## src/rtl/calc_pkg.sv

```systemverilog
// Shared types and helpers for the keypad receive path: receiver FSM states,
// key code width and one-hot decoding helpers.
package calc_pkg;

    typedef enum logic {IDLE, ACK} rx_state_e;

    // Width of a binary key index for a rows_count x cols_count keypad.
    function automatic int key_code_width(input int rows_count, input int cols_count);
        return $clog2(rows_count * cols_count);
    endfunction

    // Bit position of the set bit in a one-hot vector (LSB is index 0).
    function automatic int onehot_index(input logic [31:0] v);
        int idx;
        idx = 0;
        for (int i = 0; i < 32; i++) begin
            if (v[i]) idx = i;
        end
        return idx;
    endfunction

    // True when exactly one bit of v is set.
    function automatic logic is_onehot(input logic [31:0] v);
        return (v != 32'd0) && ((v & (v - 32'd1)) == 32'd0);
    endfunction

endpackage

```

## src/rtl/key_fifo.sv

```systemverilog
// Show-ahead synchronous FIFO: the head entry is always visible on rdata.
// Pushes while full and pops while empty are ignored.
module key_fifo #(
    parameter int width = 4,
    parameter int depth = 4
) (
    input  logic                           clk,
    input  logic                           rst,
    input  logic                           push,
    input  logic                           pop,
    input  logic [width-1:0]               wdata,
    output logic [width-1:0]               rdata,
    output logic [$clog2(depth+1)-1:0]     count,
    output logic                           full,
    output logic                           empty
);

    localparam int aw = $clog2(depth);
    localparam int cw = $clog2(depth + 1);

    logic [width-1:0] mem [depth];
    logic [aw-1:0]    wr_ptr;
    logic [aw-1:0]    rd_ptr;
    logic             do_push;
    logic             do_pop;

    assign full    = (count == cw'(depth));
    assign empty   = (count == '0);
    assign do_push = push && !full;
    assign do_pop  = pop && !empty;
    assign rdata   = mem[rd_ptr];

    // Storage, power-of-two wrapping pointers and occupancy count.
    always_ff @(posedge clk or negedge rst) begin
        if (!rst) begin
            wr_ptr <= '0;
            rd_ptr <= '0;
            count  <= '0;
            for (int i = 0; i < depth; i++) begin
                mem[i] <= '0;
            end
        end else begin
            if (do_push) begin
                mem[wr_ptr] <= wdata;
                wr_ptr      <= wr_ptr + 1'b1;
            end
            if (do_pop) begin
                rd_ptr <= rd_ptr + 1'b1;
            end
            case ({do_push, do_pop})
                2'b10:   count <= count + 1'b1;
                2'b01:   count <= count - 1'b1;
                default: count <= count;
            endcase
        end
    end

endmodule

```

## src/rtl/keypad_key_receiver.sv

```systemverilog
// Consumer side of the scanner done/ack handshake. Takes one code word per
// press, decodes the one-hot row/column pair into a key index and queues it
// for the calculator core. Malformed codes are acknowledged but dropped.
module keypad_key_receiver
    import calc_pkg::*;
#(
    parameter int rows_count = 4,
    parameter int cols_count = 4,
    parameter int fifo_depth = 4
) (
    input  logic                                                 clk,
    input  logic                                                 rst,
    input  logic [rows_count+cols_count-1:0]                     data,
    input  logic                                                 done,
    output logic                                                 ack,
    output logic [key_code_width(rows_count, cols_count)-1:0]    key_code,
    output logic                                                 key_valid,
    input  logic                                                 key_ready,
    output logic                                                 invalid_key,
    output logic                                                 fifo_full
);

    localparam int kw = key_code_width(rows_count, cols_count);
    localparam int cw = $clog2(fifo_depth + 1);

    rx_state_e        state;
    rx_state_e        next_state;
    logic [rows_count-1:0] rows_field;
    logic [cols_count-1:0] cols_field;
    logic             decode_valid;
    logic [kw-1:0]    key_index;
    logic             room;
    logic             accept;
    logic             push;
    logic             ack_next;
    logic             invalid_next;
    logic [cw-1:0]    fifo_count;
    logic             fifo_empty;

    assign rows_field = data[rows_count+cols_count-1:cols_count];
    assign cols_field = data[cols_count-1:0];

    // Space is judged on the registered count only, so a same-cycle pop
    // does not let a press in until the following edge.
    assign room      = (fifo_count < cw'(fifo_depth));
    assign accept    = (state == IDLE) && done && room;
    assign key_valid = !fifo_empty;

    // Decode the code word: both fields must be one-hot to name a single key.
    always_comb begin
        decode_valid = is_onehot(32'(rows_field)) && is_onehot(32'(cols_field));
        key_index    = kw'(onehot_index(32'(rows_field)) * cols_count
                           + onehot_index(32'(cols_field)));
    end

    // State register together with the registered handshake outputs.
    always_ff @(posedge clk or negedge rst) begin
        if (!rst) begin
            state       <= IDLE;
            ack         <= 1'b0;
            invalid_key <= 1'b0;
        end else begin
            state       <= next_state;
            ack         <= ack_next;
            invalid_key <= invalid_next;
        end
    end

    // Next state: sample once per press, then wait for the scanner to drop done.
    always_comb begin
        next_state = state;
        case (state)
            IDLE:    if (accept) next_state = ACK;
            ACK:     if (!done)  next_state = IDLE;
            default: next_state = IDLE;
        endcase
    end

    // Outputs: push good keys, flag bad ones, hold ack while in ACK.
    always_comb begin
        push         = accept && decode_valid;
        invalid_next = accept && !decode_valid;
        ack_next     = 1'b0;
        case (state)
            IDLE:    ack_next = accept;
            ACK:     ack_next = done;
            default: ack_next = 1'b0;
        endcase
    end

    key_fifo #(
        .width (kw),
        .depth (fifo_depth)
    ) u_fifo (
        .clk   (clk),
        .rst   (rst),
        .push  (push),
        .pop   (key_ready),
        .wdata (key_index),
        .rdata (key_code),
        .count (fifo_count),
        .full  (fifo_full),
        .empty (fifo_empty)
    );

endmodule

```

## config.mk

```make
export PLATFORM = asap7
export DESIGN_NAME = keypad_key_receiver
export DESIGN_NICKNAME = d
export VERILOG_FILES = /design/src/rtl/calc_pkg.sv /design/src/rtl/key_fifo.sv /design/src/rtl/keypad_key_receiver.sv
export SDC_FILE = /design/constraint.sdc
export NUM_CORES = 1
export LEC_CHECK = 0
export ABC_AREA = 1
export BUFFER_PORTS_ARGS = -buffer_cell BUFx2_ASAP7_75t_R
export CAP_MARGIN = 40
export CELL_PAD_IN_SITES_DETAIL_PLACEMENT = 0
export CELL_PAD_IN_SITES_GLOBAL_PLACEMENT = 1
export CORE_AREA = 1 1 7.5 9
export CORNER = TC
export DETAILED_ROUTE_END_ITERATION = 8
export DIE_AREA = 0 0 8.5 10
export PLACE_DENSITY = 0.89
export SLEW_MARGIN = 0
export SYNTH_ARGS = -nofsm -noshare
export SYNTH_HDL_FRONTEND = slang
export SYNTH_HIERARCHICAL = 1
export SYNTH_MINIMUM_KEEP_SIZE = 0
export SYNTH_SLANG_ARGS = --single-unit
```

## constraint.sdc

```tcl
# times in ps, capacitances in fF
create_clock -name clk -period 310 [get_ports clk]
set_input_delay 31 -clock clk [delete_from_list [all_inputs] [get_ports clk]]
set_output_delay 31 -clock clk [all_outputs]
set_load 2 [all_outputs]
```

# Word level (Yosys, flattened, before mapping)
# Cells that the tools add are included.
# op_classes
add_sub_neg	7
order_cmp	4
n_eq_ne	3
muxes	17
bitwise	5
n_reduce_logical	19
# ops
operator	n
bitwise AND 4 x 32 -> 32 bit	2
zero test 32 bit	2
two-way mux 4 bit	5
bitwise mux 16 bit	1
logical AND 1 bit	10
subtractor 4 x 1 -> 5 bit, second input constant	2
binary-select mux 4 bit (select 2 bit)	1
demux 4 bit (select 2 bit)	1
nonzero test 4 bit	2
>= comparator 3 bit, second input constant	2
NOT 2 -> 3 bit	2
one-hot mux 3 bit (2 select lines)	1
adder 2 x 1 -> 2 bit, second input constant	2
adder 4 bit	1
two-way mux 1 bit	4
two-way mux 2 bit	2
one-hot mux 1 bit (2 select lines)	2
adder 3 x 1 -> 3 bit, second input constant	1
equality test 3 bit, second input constant	1
zero test 1 bit	3
zero test 3 bit	1
less-than comparator 3 x 1 -> 1 bit, second input constant	1
less-than comparator 3 bit, second input constant	1
subtractor 3 x 1 -> 3 bit, second input constant	1
4 further kinds	4
# word_totals
regBits	26
input_bits	12
elab_cells	65

# Longest topological paths before layout
# depth
depth_word	9
depth_mapped	9
mapped_depth_nobuf	9

# By module
# The synthesis kept the hierarchy.
# modules_own_cells
mod	instances	cells_each	area_per_inst_um2	seq_area_each_um2
key_fifo	1	132	18.939	8.719
keypad_key_receiver	1	29	3.251	0.758

# Worst setup path before layout
# Ideal clock, no wire load.
# synth_timing
path_kind	reg-to-reg
start	reg u_fifo.count[2]
end	reg u_fifo/mem[10] (netlist name)
setup_time_ps	27.3
arrival_time_ps	255.7
required_ps	282.7
slack_ps	27.0
stages_incl_launch_ff	9
synth_period_minus_slack_ps	283.0
cell_sequence	DFFASRHQNx1 > INVx3 > OR3x1 > NOR3x1 > OAI21x1 > NOR2x1 > BUFx6f > NAND2x2 > OAI21x1
# synth_via
elab_chain_cells	4
word_cells_on_any_way	6
classes_between	order compare (1); eq/ne (1); reduce/logical (4)
# synth_lines
element	line	rtl
from (decl)	key_fifo.sv:13	output logic [$clog2(depth+1)-1:0] count,
from (signal assigned)	key_fifo.sv:51	2'b10: count <= count + 1'b1;
from (signal assigned)	key_fifo.sv:52	2'b01: count <= count - 1'b1;
from (signal assigned)	key_fifo.sv:53	default: count <= count;
less-than comparator 3 bit	keypad_key_receiver.sv:45	assign room = (fifo_count < cw'(fifo_depth));
logical AND 1 bit	keypad_key_receiver.sv:46	assign accept = (state == IDLE) && done && room;
logical AND 1 bit	keypad_key_receiver.sv:81	push = accept && decode_valid;
net push	keypad_key_receiver.sv:34	logic push;
logical AND 1 bit	key_fifo.sv:29	assign do_push = push && !full;
to (signal, indexed assignment)	key_fifo.sv:44	mem[wr_ptr] <= wdata;
to (decl)	key_fifo.sv:21	logic [width-1:0] mem [depth];
# The timed path passes the listed nets, and every way through them passes these cells.
# A chain may end at the register's enable or synchronous reset.

# Worst setup path in the final report
# Same ends and word-level chain as after synthesis.

==> results.cfg <==
[place]
dp_hpwl_um = 271
gp_congestion = 0.527
place_ws_ps = 20.5
place_area_um2 = 26.1
portBuffers = 19
dp_cells = 260

[cells_and_area]
multi_input_area_um2 = 10.7
final_common_cell = INVx1
drive_above_1_share_pct = 21.2
final_area_um2 = 26.7
final_cell_mix = INVx1, AO21x1, DFFASRHQNx1, TIEHIx1, BUFx2
syn2layout_area_growth_pct = 20.3
fin_nets = 221
stdcell_count = 266
final_core_util_pct = 53.0
fillers = 271
seq_area_um2 = 9.48
insertedDiodeCount = 0

[timing]
setup_tns_ps = 0
fmax_ghz = 3.42
rsz0062_at_grt = false
slew-limit-headroom_pct = 65.6
setup_viol = 0
tightest_slew_ps = 110
final.period_utilization_pct = 94.3
hold_viol_final = 0
slew_viol_final = 0
whs_ps = 4.42
skew_ps = 5.15
post-route-min-period_ps = 292
fin_ws_ps = 17.6

[clock_tree]
cts_setup_buffers = 0
root_buffer = BUFx2
cts_buffer_depth = 2
path_clk_slew_ps = 43
cts_resized = 0
htreeDepth = 1
numCtsBuffers = 3
insertion_delay_ps = 50
cts_tree = done
cts_sinks = 25

[critical_path]
max_stage_delay_ps = 82
critPathKind = reg2reg
cp-start-kind = flip-flop
crit_chain = INVx3 -> OR3x1 -> NOR3x1 -> OAI21x1 -> NOR2x1 -> BUFx3 -> NAND2x2 -> OAI21x1
cp_common_cell = OAI21x1
cp_top_family = simple AND/OR/NAND/NOR gates
arrival_ps = 323
critPathRequiredTime_ps = 340
cp-end-kind = flip-flop
cp_num_buf_inv = 2
critical_path_peak_fanout = 7
critical-path-slowest-cell = DFFASRHQNx1

[global_routing]
grt_pass1_wl_um = 594
first_global_vias = 1418
track_usage_pct = 5.56
overflow = 0
grt_max_degree = 26

[logic_synthesis]
synth_warnings = 33
avgSynthCellArea_um2 = 0.138
syn_area_um2 = 22.1
synth_cells = 160

[route]
wl_per_cell_um = 1.31
drtIter0Drc = 22
drt.antenna.violating_nets = 0
drt_pre_antenna_iters = 4
wl_um = 349
vias = 1420
drcViolationCount = 0
vias_per_cell = 5.34

[pwr]
power.density_mw_per_mm2 = 14300
p_leak_nw = 17.2
p_total_uw = 380
max-vdd-ir-drop_mv = 3.32

[die]
io_pins = 20
start_util_pct = 44.0
die_w_um = 8.50
dieArea_um2 = 85.0
fp.dieH_um = 10
core_area_um2 = 50.3
rows = 29

[run_status]
status = completed

[flow_run]
maxCapViolCount = 0

[hold_path]
worstHoldPathType = in2async
## worst paths after layout
kind | from | endpoint | slack, ps | depth (start not counted)
min reg2reg | ack | ack | 57 | 1
min | rst | invalid_key | 4 | 2
min in group clk | key_ready | u_fifo/count[2] | 6 | 3
max reg2reg | u_fifo/count[2] | u_fifo/mem[10] | 18 | 8
max | u_fifo/count[2] | u_fifo/mem[10] | 18 | 8
max in group asynchronous | rst | u_fifo/mem[13] | 276 | 2
## power by group
part	switching (mW)	total (mW)	leakage [nW]	internal (mW)
logic	0.0944	0.182	12.4	0.0875
registers	0.0291	0.146	4.29	0.117
clock network	0.0284	0.0520	0.512	0.0236
total	0.152	0.380	17.2	0.228
## sequential cells by signal, indices dropped and copies added, names as in the netlist
signal         cells
ack                1
invalid_key        1
u_fifo/count       3
u_fifo/mem        16
u_fifo/rd_ptr      2
u_fifo/wr_ptr      2
## layout make-up
type                    instances  area share, %
well taps                      58           6.35
tie cells                      25           4.10
flip-flops and latches         25           35.6
inverters                      29           4.87
clock buffers                   4           1.59
multi-input cells              99           40.2
repair buffers                 26           7.39
## repair_timing
| action | 4_1_cts | 5_1_grt |
|---|---|---|
| endpoints found under the hold margin | 26 | 0 |
| setup endpoints to repair | 0 | 0 |
| hold buffers | 2 | 0 |
## metal layers
metal	global-route usage [%]	part of all wire [%]	wire (um)	vias to the layer above
M1	-	-	-	577
M2	11.6	35	123	770
M4	1.63	8.0	28	16
M6	0	0	0	0
M7	0	0	0	-
M5	2.03	3.7	13	0
M3	11.7	53	184	57
Power figures use the tool's default switching activity.
